--- src/rtl/pw_frame_rx_if.sv ---
`default_nettype none
// +----------------------------------------------------------------------------+
// | Module   : pw_frame_rx_if                                                  |
// | Purpose  : Output bus of the pulse-width frame receiver: decoded payload   |
// |            with a valid/ack handshake, plus a one-cycle error report.      |
// | Revision : 1.0 - initial release                                           |
// +----------------------------------------------------------------------------+
// | Signals                                                                    |
// |   out_data  [PW-1:0]  payload of the last accepted frame (master -> slave) |
// |   out_valid           out_data holds unconsumed data   (master -> slave)   |
// |   out_ack             consumer takes data this edge    (slave  -> master)  |
// |   err                 one-cycle error pulse            (master -> slave)   |
// |   err_code  [1:0]     01 space too long, 10 gap timeout, 11 overrun        |
// |                                                                            |
// | PW must equal FRAME_BITS-ADDR_BITS of the receiver it is bound to.         |
// +----------------------------------------------------------------------------+
interface pw_frame_rx_if #(
  parameter int PW = 3
);
  logic [PW-1:0] out_data;
  logic          out_valid;
  logic          out_ack;
  logic          err;
  logic [1:0]    err_code;

  // Receiver side
  modport master (
    output out_data,
    output out_valid,
    output err,
    output err_code,
    input  out_ack
  );

  // Consumer side
  modport slave (
    input  out_data,
    input  out_valid,
    input  err,
    input  err_code,
    output out_ack
  );
endinterface
`default_nettype wire

--- src/rtl/pw_frame_rx.sv ---
`default_nettype none
// +----------------------------------------------------------------------------+
// | Module   : pw_frame_rx                                                     |
// | Purpose  : Pulse-width serial frame receiver. Each bit is encoded by the   |
// |            length of a space (rxd low) interval: short spaces decode as 1, |
// |            long spaces as 0. FRAME_BITS bits form a frame whose top        |
// |            ADDR_BITS are an address; frames addressed to ref_addr present  |
// |            their payload on a valid/ack handshake. Over-long spaces, long  |
// |            marks inside a partial frame and unconsumed data being hit by a |
// |            new frame are reported as one-cycle error pulses.               |
// | Revision : 1.0 - initial release                                           |
// +----------------------------------------------------------------------------+
// | Ports                                                                      |
// |   clock      in   single clock, all state on posedge                       |
// |   reset_     in   asynchronous, active-high reset                          |
// |   rxd        in   serial line (mark = 1, space = 0), already synchronised  |
// |   ref_addr   in   station address [ADDR_BITS-1:0], sampled in CHECK        |
// |                   ("ref" itself is a reserved word in SystemVerilog)       |
// |   bus        pw_frame_rx_if.master: out_data, out_valid, out_ack, err,     |
// |                   err_code                                                 |
// |                                                                            |
// | Parameter constraints: FRAME_BITS-ADDR_BITS >= 1, ADDR_BITS >= 1,          |
// | MAX_SPACE >= THRESH.                                                       |
// +----------------------------------------------------------------------------+
module pw_frame_rx #(
  parameter int FRAME_BITS = 8,
  parameter int ADDR_BITS  = 5,
  parameter int THRESH     = 8,
  parameter int MAX_SPACE  = 15,
  parameter int GAP_MAX    = 31,
  parameter int MSB_FIRST  = 0
) (
  input  logic                 clock,
  input  logic                 reset_,
  input  logic                 rxd,
  input  logic [ADDR_BITS-1:0] ref_addr,
  pw_frame_rx_if.master        bus
);

  localparam int PW = FRAME_BITS - ADDR_BITS;
  localparam int SW = $clog2(MAX_SPACE + 2);
  localparam int GW = $clog2(GAP_MAX + 2);
  localparam int BW = $clog2(FRAME_BITS + 1);

  // Counter limits pre-cast to counter width. "Would exceed the limit" is
  // tested as "already at the limit", so no counter ever needs a wider sum.
  localparam logic [SW-1:0] SPACE_LIM = SW'(MAX_SPACE);
  localparam logic [SW-1:0] ONE_LIM   = SW'(THRESH);
  localparam logic [GW-1:0] GAP_LIM   = GW'(GAP_MAX);
  localparam logic [BW-1:0] LAST_BIT  = BW'(FRAME_BITS - 1);

  localparam logic [1:0] CODE_SPACE   = 2'b01;
  localparam logic [1:0] CODE_GAP     = 2'b10;
  localparam logic [1:0] CODE_OVERRUN = 2'b11;

  typedef enum logic [2:0] {
    ST_IDLE  = 3'd0,  // line marking between bits / frames
    ST_SPACE = 3'd1,  // measuring a space
    ST_FLUSH = 3'd2,  // waiting out an over-long space
    ST_STORE = 3'd3,  // shift the decoded bit in
    ST_CHECK = 3'd4   // full frame: address compare and handoff
  } state_t;

  state_t                state_q,     state_d;
  logic [FRAME_BITS-1:0] shift_q,     shift_d;
  logic [BW-1:0]         bit_cnt_q,   bit_cnt_d;
  logic [SW-1:0]         space_cnt_q, space_cnt_d;
  logic [GW-1:0]         gap_cnt_q,   gap_cnt_d;
  logic [PW-1:0]         data_q,      data_d;
  logic                  valid_q,     valid_d;
  logic                  err_q,       err_d;
  logic [1:0]            code_q,      code_d;

  // Bit value of the space just measured; the space counter still holds L
  // while in STORE.
  logic                  bit_val;
  logic [FRAME_BITS-1:0] shift_in;
  logic                  addr_match;

  assign bit_val    = (space_cnt_q < ONE_LIM);
  assign addr_match = (shift_q[FRAME_BITS-1:PW] == ref_addr);

  // Shift direction decides where the first received bit ends up:
  // right shift leaves it in frame[0], left shift in frame[FRAME_BITS-1].
  generate
    if (MSB_FIRST != 0) begin : g_msb_first
      assign shift_in = {shift_q[FRAME_BITS-2:0], bit_val};
    end else begin : g_lsb_first
      assign shift_in = {bit_val, shift_q[FRAME_BITS-1:1]};
    end
  endgenerate

  // --------------------------------------------------------------------------
  // Next-state and output logic
  // --------------------------------------------------------------------------
  always_comb begin
    state_d     = state_q;
    shift_d     = shift_q;
    bit_cnt_d   = bit_cnt_q;
    space_cnt_d = space_cnt_q;
    gap_cnt_d   = gap_cnt_q;
    data_d      = data_q;
    // An ack consumes the data unless CHECK reloads it in the same cycle.
    valid_d     = valid_q & ~bus.out_ack;
    err_d       = 1'b0;
    code_d      = 2'b00;

    case (state_q)
      ST_IDLE: begin
        if (!rxd) begin
          state_d     = ST_SPACE;
          space_cnt_d = SW'(1);
          gap_cnt_d   = '0;
        end else if (bit_cnt_q != '0) begin
          // Only marks inside a partial frame are timed.
          if (gap_cnt_q == GAP_LIM) begin
            err_d     = 1'b1;
            code_d    = CODE_GAP;
            bit_cnt_d = '0;
            shift_d   = '0;
            gap_cnt_d = '0;
          end else begin
            gap_cnt_d = gap_cnt_q + 1'b1;
          end
        end
      end

      ST_SPACE: begin
        if (!rxd) begin
          if (space_cnt_q == SPACE_LIM) begin
            err_d       = 1'b1;
            code_d      = CODE_SPACE;
            bit_cnt_d   = '0;
            shift_d     = '0;
            space_cnt_d = '0;
            state_d     = ST_FLUSH;
          end else begin
            space_cnt_d = space_cnt_q + 1'b1;
          end
        end else begin
          state_d = ST_STORE;
        end
      end

      ST_FLUSH: begin
        if (rxd) begin
          state_d = ST_IDLE;
        end
      end

      ST_STORE: begin
        shift_d     = shift_in;
        bit_cnt_d   = bit_cnt_q + 1'b1;
        space_cnt_d = '0;
        state_d     = (bit_cnt_q == LAST_BIT) ? ST_CHECK : ST_IDLE;
      end

      ST_CHECK: begin
        if (addr_match) begin
          if (!valid_q || bus.out_ack) begin
            data_d  = shift_q[PW-1:0];
            valid_d = 1'b1;
          end else begin
            // Consumer still holds the previous payload: keep it, report.
            err_d  = 1'b1;
            code_d = CODE_OVERRUN;
          end
        end
        bit_cnt_d = '0;
        shift_d   = '0;
        state_d   = ST_IDLE;
      end

      default: begin
        state_d = ST_IDLE;
      end
    endcase
  end

  // --------------------------------------------------------------------------
  // State register
  // --------------------------------------------------------------------------
  always_ff @(posedge clock or posedge reset_) begin
    if (reset_) begin
      state_q     <= ST_IDLE;
      shift_q     <= '0;
      bit_cnt_q   <= '0;
      space_cnt_q <= '0;
      gap_cnt_q   <= '0;
      data_q      <= '0;
      valid_q     <= 1'b0;
      err_q       <= 1'b0;
      code_q      <= 2'b00;
    end else begin
      state_q     <= state_d;
      shift_q     <= shift_d;
      bit_cnt_q   <= bit_cnt_d;
      space_cnt_q <= space_cnt_d;
      gap_cnt_q   <= gap_cnt_d;
      data_q      <= data_d;
      valid_q     <= valid_d;
      err_q       <= err_d;
      code_q      <= code_d;
    end
  end

  assign bus.out_data  = data_q;
  assign bus.out_valid = valid_q;
  assign bus.err       = err_q;
  assign bus.err_code  = code_q;

endmodule
`default_nettype wire
--- src/flat_wrapper.sv ---
// flat-port wrapper written by rule: the top's interface ports become plain ports
module pw_frame_rx_flat 
#(
  parameter int FRAME_BITS = 8,
  parameter int ADDR_BITS  = 5,
  parameter int THRESH     = 8,
  parameter int MAX_SPACE  = 15,
  parameter int GAP_MAX    = 31,
  parameter int MSB_FIRST  = 0
)
  (clock, reset_, rxd, ref_addr, bus_out_data, bus_out_valid, bus_err, bus_err_code, bus_out_ack);
  pw_frame_rx_if bus_i ();
  input  logic clock;
  input  logic reset_;
  input  logic rxd;
  input  logic [ADDR_BITS-1:0] ref_addr;
  output wire logic [$bits(bus_i.out_data)-1:0] bus_out_data;
  output wire logic [$bits(bus_i.out_valid)-1:0] bus_out_valid;
  output wire logic [$bits(bus_i.err)-1:0] bus_err;
  output wire logic [$bits(bus_i.err_code)-1:0] bus_err_code;
  input wire logic [$bits(bus_i.out_ack)-1:0] bus_out_ack;
  assign bus_out_data = bus_i.out_data;
  assign bus_out_valid = bus_i.out_valid;
  assign bus_err = bus_i.err;
  assign bus_err_code = bus_i.err_code;
  assign bus_i.out_ack = bus_out_ack;
  pw_frame_rx #(.FRAME_BITS(FRAME_BITS), .ADDR_BITS(ADDR_BITS), .THRESH(THRESH), .MAX_SPACE(MAX_SPACE), .GAP_MAX(GAP_MAX), .MSB_FIRST(MSB_FIRST)) u_core (.clock(clock), .reset_(reset_), .rxd(rxd), .ref_addr(ref_addr), .bus(bus_i));
endmodule
--- config.mk ---
export PLATFORM = asap7
export DESIGN_NAME = pw_frame_rx_flat
export DESIGN_NICKNAME = d
export VERILOG_FILES = /design/src/rtl/pw_frame_rx_if.sv /design/src/rtl/pw_frame_rx.sv /design/src/flat_wrapper.sv
export SDC_FILE = /design/constraint.sdc
export NUM_CORES = 1
export LEC_CHECK = 0
export ABC_AREA = 0
export ABC_CLOCK_PERIOD_IN_PS = 260
export BUFFER_PORTS_ARGS = -buffer_cell BUFx3_ASAP7_75t_R
export CAP_MARGIN = 0
export CORE_ASPECT_RATIO = 0.5
export CORE_MARGIN = 2.5
export CORE_UTILIZATION = 55
export CORNER = BC
export DETAILED_ROUTE_END_ITERATION = 12
export MAX_ROUTING_LAYER = M5
export PLACE_DENSITY = 0.82
export SYNTH_ARGS = -nofsm -noshare
export SYNTH_HDL_FRONTEND = slang
export SYNTH_SLANG_ARGS = --single-unit
--- constraint.sdc ---
# times in ps, capacitances in fF
create_clock -name clock -period 260 [get_ports clock]
set_input_delay 39 -clock clock [delete_from_list [all_inputs] [get_ports clock]]
set_output_delay 39 -clock clock [all_outputs]
set_load 0.5 [all_outputs]
# After elaboration in Yosys (flattened, before gate mapping)
# Cells that the tools add are included.
[classes]
addsub = 3
n_lt_le_gt_ge = 1
eq_ne = 17
mux = 44
n_bitwise = 2
reduce_logical = 11
[ops]
columns = ["op", "n"]
rows = [
  ["$mux W8", 5],
  ["$pmux W8 S4", 1],
  ["$mux W4", 5],
  ["$mux W6", 3],
  ["$pmux W4 S4", 1],
  ["$mux W3", 5],
  ["$mux W5", 3],
  ["$pmux W5 S3", 1],
  ["$mux W2", 6],
  ["$pmux W3 S4", 1],
  ["$mux W1", 11],
  ["$reduce_and A3 Y1", 3],
  ["$ne A2 B1 Y1 const B", 4],
  ["$ne A2 B2 Y1 const B", 4],
  ["$reduce_bool A4 Y1", 2],
  ["$add A6 B1 Y6 const B", 1],
  ["$eq A3 B2 Y1 const B", 2],
  ["$eq A6 B5 Y1 const B", 1],
  ["$pmux W2 S3", 1],
  ["$reduce_and A6 Y1", 1],
  ["$add A5 B1 Y5 const B", 1],
  ["$eq A5 B4 Y1 const B", 1],
  ["$eq A5 B5 Y1", 1],
  ["$lt A5 B4 Y1 const B", 1],
  ["other kinds (13)", 13],
]
[word_totals]
reg_bits = 33
inputBits = 9
out_inout_bits = 7
elab_cells = 87

# Depth between registers and ports, before layout
# Gate-level depths: netlist of run 1.
[depth]
word_depth = 5
ltp_mapped = 7
mapped_depth_nobuf = 5

# Least setup slack after synthesis of run 1
# OpenSTA, ideal clock, no wires.
[synth_path]
kind = "register to register"
start = "register u_core.shift_q[5]"
end = "register u_core.err_q, in the netlist u_core.bus.err"
setup_ps = 14.6
t_arrival_ps = 175.1
slack_ps = 70.3
stages_incl_launch_ff = 7
path_buffers = 1
path_cell_list = "DFFASRHQNx1 XOR2x2 AND4x1 AND5x2 AO32x1 BUFx3 AO21x2"
[synth_between]
elab_chain_len = 3
[synth_rtl]
columns = ["item", "line_no", "rtl"]
rows = [
  ["start: declaration", "pw_frame_rx.sv:65", "logic [FRAME_BITS-1:0] shift_q, shift_d;"],
  ["start signal: assignment", "pw_frame_rx.sv:196", "shift_q <= shift_d;"],
  ["$eq A5 B5 Y1", "pw_frame_rx.sv:81", "assign addr_match = (shift_q[FRAME_BITS-1:PW] == ref_addr);"],
  ["$mux W1", "pw_frame_rx.sv:159", "if (addr_match) begin"],
  ["$pmux W1 S3", "pw_frame_rx.sv:108", "case (state_q)"],
  ["via u_core.err_d", "pw_frame_rx.sv:71", "logic err_q, err_d;"],
  ["end signal: assignment", "pw_frame_rx.sv:202", "err_q <= err_d;"],
  ["end: declaration", "pw_frame_rx.sv:71", ""],
]
# The timed path passes the listed nets, and every way through them passes these cells.
# A chain may end at the register's enable or synchronous reset.

# Worst setup path after layout of run 1
[layout_path]
start = "register u_core.state_q[0]"
end = "register u_core.shift_q[3]"
[layout_between]
elab_chain_len = 3
[layout_rtl]
columns = ["item", "line_no", "rtl"]
rows = [
  ["start: declaration", "pw_frame_rx.sv:64", "state_t state_q, state_d;"],
  ["start signal: assignment", "pw_frame_rx.sv:195", "state_q <= state_d;"],
  ["$eq A3 B1 Y1 (tied with other cells)", "pw_frame_rx.sv:108", ""],
  ["$ne A2 B1 Y1 (no source line) (tied with other cells)", "n/a", ""],
  ["$reduce_and A6 Y1 (no source line)", "n/a", ""],
]
# Several ways; a longest one is shown, not always the timed one.

==> results of run 1 <==
[per-layer routing]
layer  vias up  part of all wire (%)  GRT usage (%)
M5           0                   5.3           1.95
M3          91                    45           6.50
M4          14                   9.5           1.10
M7           -                     0              -
M6           0                     0              -
M1         666                     -              -
M2         945                    40           8.80
[power by group through the flow]
stage / Sequential, uW / Combinational, uW / Clock (uW)
after CTS: 314 / 333 / 152
after global routing: 320 / 349 / 157
after global placement: 317 / 328 / 0
after detailed placement: 319 / 332 / 0
final: 314 / 334 / 151
after floorplan: 290 / 336 / 0
[registers in the layout (all words and copies together), names as in the netlist]
name,count
u_core.state_q,3
u_core.bus.out_valid,1
u_core.space_cnt_q,5
u_core.bus.err,1
u_core.gap_cnt_q,6
u_core.bus.out_data,3
u_core.bit_cnt_q,4
u_core.bus.err_code,2
u_core.shift_q,8
[cells in the final DEF (no fill, tap or decap), types with 2 or more instances in the layout]
cell type,Yosys,final
AND4x1,3,3
OAI22x1,7,7
AO21x1,16,16
OR2x2,7,7
BUFx3,4,17
XOR2x1,2,2
AO22x1,2,2
AND2x2,4,4
AOI21x1,5,5
INVx1,25,25
DFFASRHQNx1,33,33
OR3x1,9,9
NAND2x1,7,7
XOR2x2,3,3
AND3x1,14,14
OR4x1,3,3
AO32x1,3,3
NOR2x1,3,3
OAI21x1,5,5
OA21x2,9,9
TIEHIx1,1,33
BUFx8,0,2
BUFx2,2,5
[metrics by stage]
| stage | util, % | area [um2] | cells |
|---|---|---|---|
| 2_1_floorplan | - | 27.4 | 209 |
| 3_3_place_gp | 65.9 | 29.2 | 253 |
| 3_5_place_dp | 65.9 | 29.2 | 253 |
| 4_1_cts | 68.1 | 30.2 | 261 |
| 5_1_grt | 68.1 | 30.2 | 261 |
| 6_report | 68.1 | 30.2 | 261 |
[cell families after synthesis]
| kind of cell | Yosys count |
|---|---|
| AOI/OAI and AO/OA | 50 |
| xor gates and xnor gates | 5 |
| and+or+nand+nor | 55 |
| DFF | 33 |
| buffers and inverters | 33 |
| other | 1 |
[layout make-up]
cell class | count | area (um2)
Fill cell | 236 | 14.2
Sequential cell | 33 | 12.5
Multi-Input combinational cell | 110 | 11.7
Timing Repair Buffer | 17 | 1.49
Tie cell | 33 | 1.44
Inverter | 26 | 1.15
Tap cell | 34 | 0.991
Clock buffer | 8 | 0.948
[worst max-delay path, cell delays in order, from the launching register on]
cell and delay, ps:
DFFASRHQNx1 66, INVx1 25, AND3x1 34, AND2x2 24, NOR3x1 29, OAI22x1 18
[how the worst min path moves through the flow]
stage | from | to | depth (start not counted) | slack, ps
6_report | reset_ | u_core.bus.out_valid | 2 | 17
3_3_place_gp | u_core.gap_cnt_q[5] | u_core.gap_cnt_q[5] | 1 | 37
5_1_grt | reset_ | u_core.bus.out_valid | 2 | 18
2_1_floorplan | u_core.gap_cnt_q[5] | u_core.gap_cnt_q[5] | 1 | 36
3_5_place_dp | u_core.gap_cnt_q[5] | u_core.gap_cnt_q[5] | 1 | 38
4_1_cts | reset_ | u_core.gap_cnt_q[2] | 2 | 18
==> impl_metrics.csv, run 1 <==
group,metric,value,unit
die,die_h,9.86,um
critical_path,r2r_start,"u_core.state_q[0]",
final_layout,area_delta_synth_final,16.2,%
cts,cts.clk_slew.worst_paths,24,ps
die,placementRows,17,
critical_path,reg2reg_depth,5,
cts,cts-root-buf,"BUFx2",
critical_path,cp.required,284,ps
yosys,syn_area_per_cell,0.147,um2
yosys,synth_warnings,1,
yosys,synth_seq_area_share,48.1,%
power,p_comb_share,41.8,%
cts,cts_tree,"built",
power,p_int,487,uW
yosys,yosys.area.top_type,"DFFASRHQNx1",
die,start_util,58.6,%
yosys,synth_compound_area_share,21.4,%
final_layout,drive_gt1_share,24.7,%
detailed_routing,via_per_inst,6.57,
die,dieArea,145,um2
place,dp_hpwl,335,um
yosys,synth_comb_area_leader,"compound AO/OA/AOI/OAI gates",
power,p_per_area,26500,mW/mm2
detailed_routing,drt_iter0_drc,24,
yosys,yosysMostFrequentCell,"DFFASRHQNx1",
power,total_power,799,uW
yosys,synth.top_cell.area_share,48.1,%
yosys,synth_seq_cells,33,
power,pwr-share-seq,39.3,%
yosys,synth_area_leaders,"DFFASRHQNx1 (48%), AO21x1 (5.4%), AND3x1 (4.7%), INVx1 (4.2%), OAI22x1 (3.9%)",
global_route,grt_pass1_vias,1526,
timing,tightestPinTransition,93.7,ps
global_route,grt_max_degree,19,
critical_path,rrSetupSlack,49,ps
timing,setup_slack,49.1,ps
timing,whs,16.9,ps
detailed_routing,route.m4.wl,41,um
power,p_switching,313,uW
yosys,synth_xor_area_share,3.20,%
place,port_buffers,15,
critical_path,crit_path_start_kind,"register",
die,coreArea,44.4,um2
final_layout,finalNetCount,235,
timing,finClkSkew,3.44,ps
detailed_routing,drc,0,
detailed_routing,final_antenna_net_count,0,
outcome,status,"finished, final reports clean",
critical_path,r2r_end,"u_core.shift_q[3]",
detailed_routing,routed_wl,431,um
final_layout,diodes,0,
yosys,synth_commonest_cells,"DFFASRHQNx1 (33), INVx1 (25), AO21x1 (16)",
timing,finalHoldViolations,0,
cts,postCtsSetupBuffers,0,
detailed_routing,first_pass_iters,4,
power,leakage,0.0148,uW
detailed_routing,wl_m2,172,um
global_route,grt-ovfl-total,0,
detailed_routing,wl_m3,194,um
timing,rsz0062_at_grt,"false",
yosys,syn_area,26.0,um2
critical_path,critPathCaptureType,"register",
cts,cts_made_buffers,5,
cts,numClockSinks,33,
timing,max_freq,4740,MHz
flow_run,maxCapViolCount,0,
yosys,post_synth_num_cell_types,32,
place,place_congestion,0.569,
global_route,grt_pass1_wl,703,um
hold_path,min_path_type,"primary input to asynchronous set/reset pin",
critical_path,cp.arrival,235,ps
critical_path,crit_type,"register to register",
timing,tns,0,ps
power,power.share.clock,18.9,%
timing,period_share,81.1,%
global_route,grtUsageTotal,4.86,%
timing,slew_viol_final,0,
timing,setup_viol_count_final,0,
power,ir_drop,0.00726,V
timing,slew_headroom,70.7,%
cts,hold_buffers,0,
critical_path,critPathMaxFanout,9,
cts,worstSkewPairLatency,38,ps
timing,min_period,211,ps
critical_path,cp-endpoint,"u_core.shift_q[3]",
die,die_w,14.7,um
yosys,synth-simple-area-share,20.3,%
cts,cts_buffer_depth,2,
cts,htreeDepth,2,
yosys,syn_inst,177,
detailed_routing,wl_per_cell,1.65,um
yosys,synth_fa_ha_area_share,0,%
critical_path,setup.worst_path.start,"u_core.state_q[0]",
die,pin_count,16,
place,dp_slack,54.1,ps
detailed_routing,num_vias,1716,
cts,cts_repair_resize_count,0,
power,switching_share,39.1,%
yosys,dominantRegCellSynth,"DFFASRHQNx1",
yosys,async_flop_share,100,%
Note: power is estimated with default switching activity, not from simulation.
==> inputs of run 2 (changes only) <==
--- a/config.mk
+++ b/config.mk
@@ -6,16 +6,16 @@
 export NUM_CORES = 1
 export LEC_CHECK = 0
 export ABC_AREA = 0
-export ABC_CLOCK_PERIOD_IN_PS = 260
+export ABC_CLOCK_PERIOD_IN_PS = 170
 export BUFFER_PORTS_ARGS = -buffer_cell BUFx3_ASAP7_75t_R
 export CAP_MARGIN = 0
 export CORE_ASPECT_RATIO = 0.5
 export CORE_MARGIN = 2.5
-export CORE_UTILIZATION = 55
+export CORE_UTILIZATION = 54
 export CORNER = BC
 export DETAILED_ROUTE_END_ITERATION = 12
 export MAX_ROUTING_LAYER = M5
-export PLACE_DENSITY = 0.82
+export PLACE_DENSITY = 0.84
 export SYNTH_ARGS = -nofsm -noshare
 export SYNTH_HDL_FRONTEND = slang
 export SYNTH_SLANG_ARGS = --single-unit
==> constraint.sdc (replaced) <==
# times in ps, capacitances in fF
create_clock -name clock -period 170 [get_ports clock]
set_input_delay 25.5 -clock clock [delete_from_list [all_inputs] [get_ports clock]]
set_output_delay 25.5 -clock clock [all_outputs]
set_load 0.5 [all_outputs]
==> impl_metrics.csv, run 2 (synthesis results as in run 1) <==
group,metric,value,unit
outcome,status,"finished with violations",
outcome,violations,"negative setup slack",
power,p_comb_share,56.3,%
detailed_routing,final_antenna_net_count,0,
critical_path,crit_type,"register to register",
die,die_h,9.91,um
cts,htreeDepth,2,
global_route,grtUsageTotal,5.37,%
timing,tns,-91.0,ps
timing,max_freq,5510,MHz
final_layout,diodes,0,
final_layout,top_regs,"u_core.shift_q (8), u_core.gap_cnt_q (6), u_core.space_cnt_q (5)",
critical_path,crit_path_start_kind,"register",
timing,setup_viol_count_final,16,
die,placementRows,17,
power,pwr-share-seq,30.0,%
die,dieArea,147,um2
power,leakage,0.0182,uW
power,power.share.clock,13.8,%
power,p_switching,538,uW
place,dp_slack,-4.42,ps
power,switching_share,38.8,%
global_route,grt_max_degree,34,
die,coreArea,44.6,um2
cts,cts_made_buffers,5,
cts,cts_buffer_depth,2,
flow_run,maxCapViolCount,0,
detailed_routing,dr.max_layer_used,"M5",
timing,setup_slack,-11.6,ps
final_layout,finalNetCount,271,
critical_path,critPathTopFamily,"simple AND/OR/NAND/NOR gates",
final_layout,final_cell_mix,"BUFx3 (52), DFFASRHQNx1 (33), TIEHIx1 (33)",
die,start_util,58.2,%
detailed_routing,drt_iter0_drc,35,
global_route,grt_pass1_wl,787,um
place,dp.cells,280,
global_route,grt_pass1_vias,1701,
cts,worstSkewPairLatency,38,ps
final_layout,fin_cells,297,
power,p_int,849,uW
timing,whs,4.51,ps
critical_path,max_stage_delay,46,ps
critical_path,cpMostUsedCell,"OR4x1",
detailed_routing,num_vias,1958,
detailed_routing,routed_wl,508,um
detailed_routing,wl_m3,254,um
timing,finalHoldViolations,0,
cts,cts.clk_slew.worst_paths,25,ps
cts,numClockSinks,33,
critical_path,crit_buf_inv,0,
power,p_per_area,41800,mW/mm2
critical_path,critPathMaxFanout,4,
hold_path,min_path_type,"primary input to register",
power,ir_drop,0.0153,V
detailed_routing,route.m4.wl,46,um
global_route,grt-ovfl-total,0,
place,place_congestion,0.576,
detailed_routing,first_pass_iters,2,
final_layout,largest_reg_flops,8,
detailed_routing,wl_per_cell,1.71,um
final_layout,final_common_cell,"BUFx3",
cts,cts-root-buf,"BUFx2",
place,port_buffers,15,
final_layout,area_delta_synth_final,27.9,%
critical_path,cp.required,205,ps
die,die_w,14.8,um
cts,hold_buffers,0,
final_layout,top_register,"u_core.shift_q",
timing,slew_viol_final,0,
die,pin_count,16,
critical_path,cp.arrival,216,ps
place,dp_hpwl,375,um
timing,rsz0062_at_grt,"true",
critical_path,slowest_stage,"DFFASRHQNx1",
detailed_routing,wl_m2,190,um
final_layout,drive_gt1_share,35.7,%
timing,tightestPinTransition,84.5,ps
detailed_routing,drc,0,
timing,finClkSkew,3.14,ps
timing,slew_headroom,73.6,%
critical_path,rrSetupSlack,-12,ps
critical_path,critPathCaptureType,"register",
timing,period_share,107,%
detailed_routing,via_per_inst,6.59,
cts,cts_tree,"built",
critical_path,critical_path.cell_chain,"OR4x1, OR4x1, AND2x4, OR3x2, AO32x1",
timing,min_period,182,ps
-- run 2: cell count changes in the layout (fill, tap and decap cells not counted), sizes merged --
cell  delta
INV      +2
BUF     +34
-- run 2: worst min-delay path, delay by kind of cell --
kind / cells / cell delay, ps
simple gates: 2 / 18
buf+inv: 1 / 13
-- run 2: what timing repair did --
action                     4_1_cts  5_1_grt
pin swaps                        1        2
setup endpoints to repair       12       19
setup buffers                    2        7
gates resized for setup          0        1
gates cloned                     0        0
-- run 2: final timing paths --
| kind | from | end | depth (start not counted) |
|---|---|---|---|
| hold / removal | rxd | u_core.state_q[0] | 3 |
| min in group asynchronous | reset_ | u_core.bus.out_valid | 3 |
| setup reg to reg | u_core.gap_cnt_q[1] | u_core.shift_q[7] | 5 |
| hold reg to reg | u_core.gap_cnt_q[5] | u_core.gap_cnt_q[5] | 1 |
| setup / recovery | u_core.gap_cnt_q[1] | u_core.shift_q[7] | 5 |
| max in group asynchronous | reset_ | u_core.space_cnt_q[3] | 3 |
-- run 2: routing by layer --
layer / track usage [%] / vias up
M7: - / -
M6: - / 0
M5: 1.38 / 0
M4: 1.17 / 14
M3: 8.11 / 122
M2: 9.36 / 1082
M1: - / 740
-- run 2: cell type report --
cell class	count	area, um2
flip-flops and latches	33	12.5
repair buffers	53	4.69
clock buffers	6	0.598
multi-input cells	110	11.7
tie cells	33	1.44
clock inverters	2	0.146
inverters	26	1.15
fillers	213	11.4
well taps	34	0.991
-- run 2: metrics by stage --
stage | utilization (%) | cell area [um2] | total power [uW]
floorplan | - | 27.4 | 959
global route | 74.5 | 33.2 | 1430
global placement | 71.0 | 31.7 | 1130
detailed placement | 71.0 | 31.7 | 1150
CTS | 73.1 | 32.6 | 1350
finish | 74.5 | 33.2 | 1390
-- run 2: power by group through the flow --
stage / clock, uW / combinational [uW] / sequential, uW
after floorplan: 0 / 516 / 443
after global placement: 0 / 712 / 422
after detailed placement: 0 / 725 / 424
after CTS: 194 / 735 / 417
after global routing: 201 / 805 / 421
final: 191 / 780 / 416
==> inputs of run 3 (changes only) <==
--- a/config.mk
+++ b/config.mk
@@ -16,6 +16,7 @@
 export DETAILED_ROUTE_END_ITERATION = 12
 export MAX_ROUTING_LAYER = M5
 export PLACE_DENSITY = 0.84
+export RECOVER_POWER = 100
 export SYNTH_ARGS = -nofsm -noshare
 export SYNTH_HDL_FRONTEND = slang
 export SYNTH_SLANG_ARGS = --single-unit
==> constraint.sdc (replaced) <==
# times in ps, capacitances in fF
create_clock -name clock -period 170 [get_ports clock]
set_input_delay 17 -clock clock [delete_from_list [all_inputs] [get_ports clock]]
set_output_delay 17 -clock clock [all_outputs]
set_load 0.5 [all_outputs]
==> impl_metrics.csv, run 3 (synthesis results as in run 1) <==
group,metric,value,unit
power,p_comb_share,56.1,%
place,port_buffers,15,
detailed_routing,routed_wl,515,um
timing,setup_viol_count_final,17,
die,pin_count,16,
critical_path,critPathMaxFanout,4,
hold_path,holdPathEnd,"u_core.state_q[0]",
power,ir_drop,0.0150,V
final_layout,top_regs,"u_core.shift_q (8), u_core.gap_cnt_q (6), u_core.space_cnt_q (5)",
final_layout,seqCellArea,12.5,um2
critical_path,cp.required,205,ps
critical_path,r2r_start,"u_core.gap_cnt_q[1]",
final_layout,top_register,"u_core.shift_q",
detailed_routing,via_per_inst,6.51,
critical_path,crit_path_start_kind,"register",
critical_path,reg2reg_depth,5,
outcome,violations,"negative setup slack",
final_layout,area_delta_synth_final,28.0,%
die,dieArea,147,um2
power,p_switching,537,uW
cts,worstSkewPairLatency,38,ps
outcome,status,"finished with violations",
final_layout,drive_gt1_share,36.5,%
timing,max_freq,5510,MHz
cts,cts_made_buffers,5,
timing,period_share,107,%
timing,tightestPinTransition,117,ps
detailed_routing,first_pass_iters,3,
hold_path,hp-start,"rxd",
global_route,grtUsageTotal,5.44,%
final_layout,final_cell_mix,"BUFx3 (39), DFFASRHQNx1 (33), TIEHIx1 (33)",
die,start_util,58.2,%
critical_path,cp.arrival,216,ps
die,coreArea,44.6,um2
die,die_w,14.8,um
die,die_h,9.91,um
timing,setup_slack,-11.6,ps
cts,htreeDepth,2,
timing,slew_headroom,63.5,%
hold_path,holdPathStages,4,
global_route,grt_pass1_vias,1710,
global_route,grt-ovfl-total,0,
power,p_int,845,uW
final_layout,diodes,0,
cts,cts_tree,"built",
final_layout,fin_util,74.5,%
place,place_congestion,0.576,
place,dp.cells,280,
detailed_routing,num_vias,1953,
die,placementRows,17,
critical_path,rrSetupSlack,-12,ps
power,p_per_area,41600,mW/mm2
cts,cts_buffer_depth,2,
timing,rsz0062_at_grt,"true",
critical_path,critPathCaptureType,"register",
final_layout,multi_input_area,11.7,um2
final_layout,largest_reg_flops,8,
power,power.share.clock,13.8,%
timing,finClkSkew,3.28,ps
detailed_routing,drc,0,
timing,finalHoldViolations,0,
timing,min_period,182,ps
detailed_routing,final_antenna_net_count,0,
power,leakage,0.0178,uW
flow_run,maxCapViolCount,0,
detailed_routing,wl_per_cell,1.72,um
final_layout,fin_cells,300,
final_layout,fillers,213,
cts,cts.clk_slew.worst_paths,25,ps
timing,slew_viol_final,0,
final_layout,finalNetCount,274,
global_route,grt_max_degree,34,
global_route,grt_pass1_wl,798,um
cts,cts-root-buf,"BUFx2",
place,dp_slack,-4.42,ps
detailed_routing,drt_iter0_drc,32,
cts,numClockSinks,33,
hold_path,min_path_type,"primary input to register",
critical_path,r2r_end,"u_core.shift_q[7]",
final_layout,final_common_cell,"BUFx3",
place,dp_hpwl,375,um
power,pwr-share-seq,30.1,%
critical_path,crit_type,"register to register",
power,switching_share,38.8,%
[run 3: cell types whose count changed in the layout (fill, tap and decap cells not counted)]
cell | previous run | this run
BUFx2 | 5 | 21
BUFx3 | 52 | 39
[run 3: worst max path at each step]
stage / slack, ps / to / from
after floorplan: -14 / u_core.bus.err / u_core.shift_q[5]
after global placement: -3 / u_core.bus.err / u_core.shift_q[5]
after detailed placement: -4 / u_core.shift_q[7] / u_core.gap_cnt_q[1]
after CTS: -9 / u_core.shift_q[7] / u_core.gap_cnt_q[1]
after global routing: -14 / u_core.shift_q[7] / u_core.gap_cnt_q[1]
final: -12 / u_core.shift_q[7] / u_core.gap_cnt_q[1]
[run 3: power by group through the flow]
stage	sequential (uW)	clock, uW	combinational (uW)
floorplan	443	0	516
global placement	422	0	712
detailed placement	424	0	725
CTS	417	194	737
global route	421	201	801
finish	416	191	775
[run 3: repair_timing]
action / 4_1_cts / 5_1_grt
cloned: 0 / 0
setup buffers: 2 / 7
hold buffers: 3 / 0
hold endpoints to repair: 7 / 0
gates resized for setup: 0 / 1
setup endpoints to repair: 12 / 19
pin swaps: 1 / 2
[run 3: cell type report]
cell class / count / area share [%]
Timing Repair Buffer: 56 / 14.2
Multi-Input combinational cell: 110 / 35.2
Clock inverter: 2 / 0.438
Clock buffer: 6 / 1.80
Tap cell: 34 / 2.98
Inverter: 26 / 3.46
Tie cell: 33 / 4.34
Sequential cell: 33 / 37.6
[run 3: critical path, stage by stage, from the launching register on]
cell	delay (ps)
DFFASRHQNx1	46
OR4x1	32
OR4x1	29
AND2x4	17
OR3x2	28
AO32x1	24
[run 3: through the flow]
stage / total power (uW) / hold slack, ps / TNS, ps / instance area (um2)
5_1_grt: 1420 / 6.03 / -141 / 33.3
4_1_cts: 1350 / 6.30 / -63.4 / 32.8
2_1_floorplan: 959 / 25.9 / -128 / 27.4
3_5_place_dp: 1150 / 37.8 / -8.83 / 31.7
6_report: 1380 / 7.69 / -89.3 / 33.3
3_3_place_gp: 1130 / 37.3 / -4.67 / 31.7
[run 3: metal layers]
metal	track usage, %	up-vias	wire length [um]
M4	1.17	14	53
M1	-	746	-
M7	-	-	0
M3	8.34	140	259
M2	9.41	1053	185
M5	1.35	0	15
M6	-	0	0
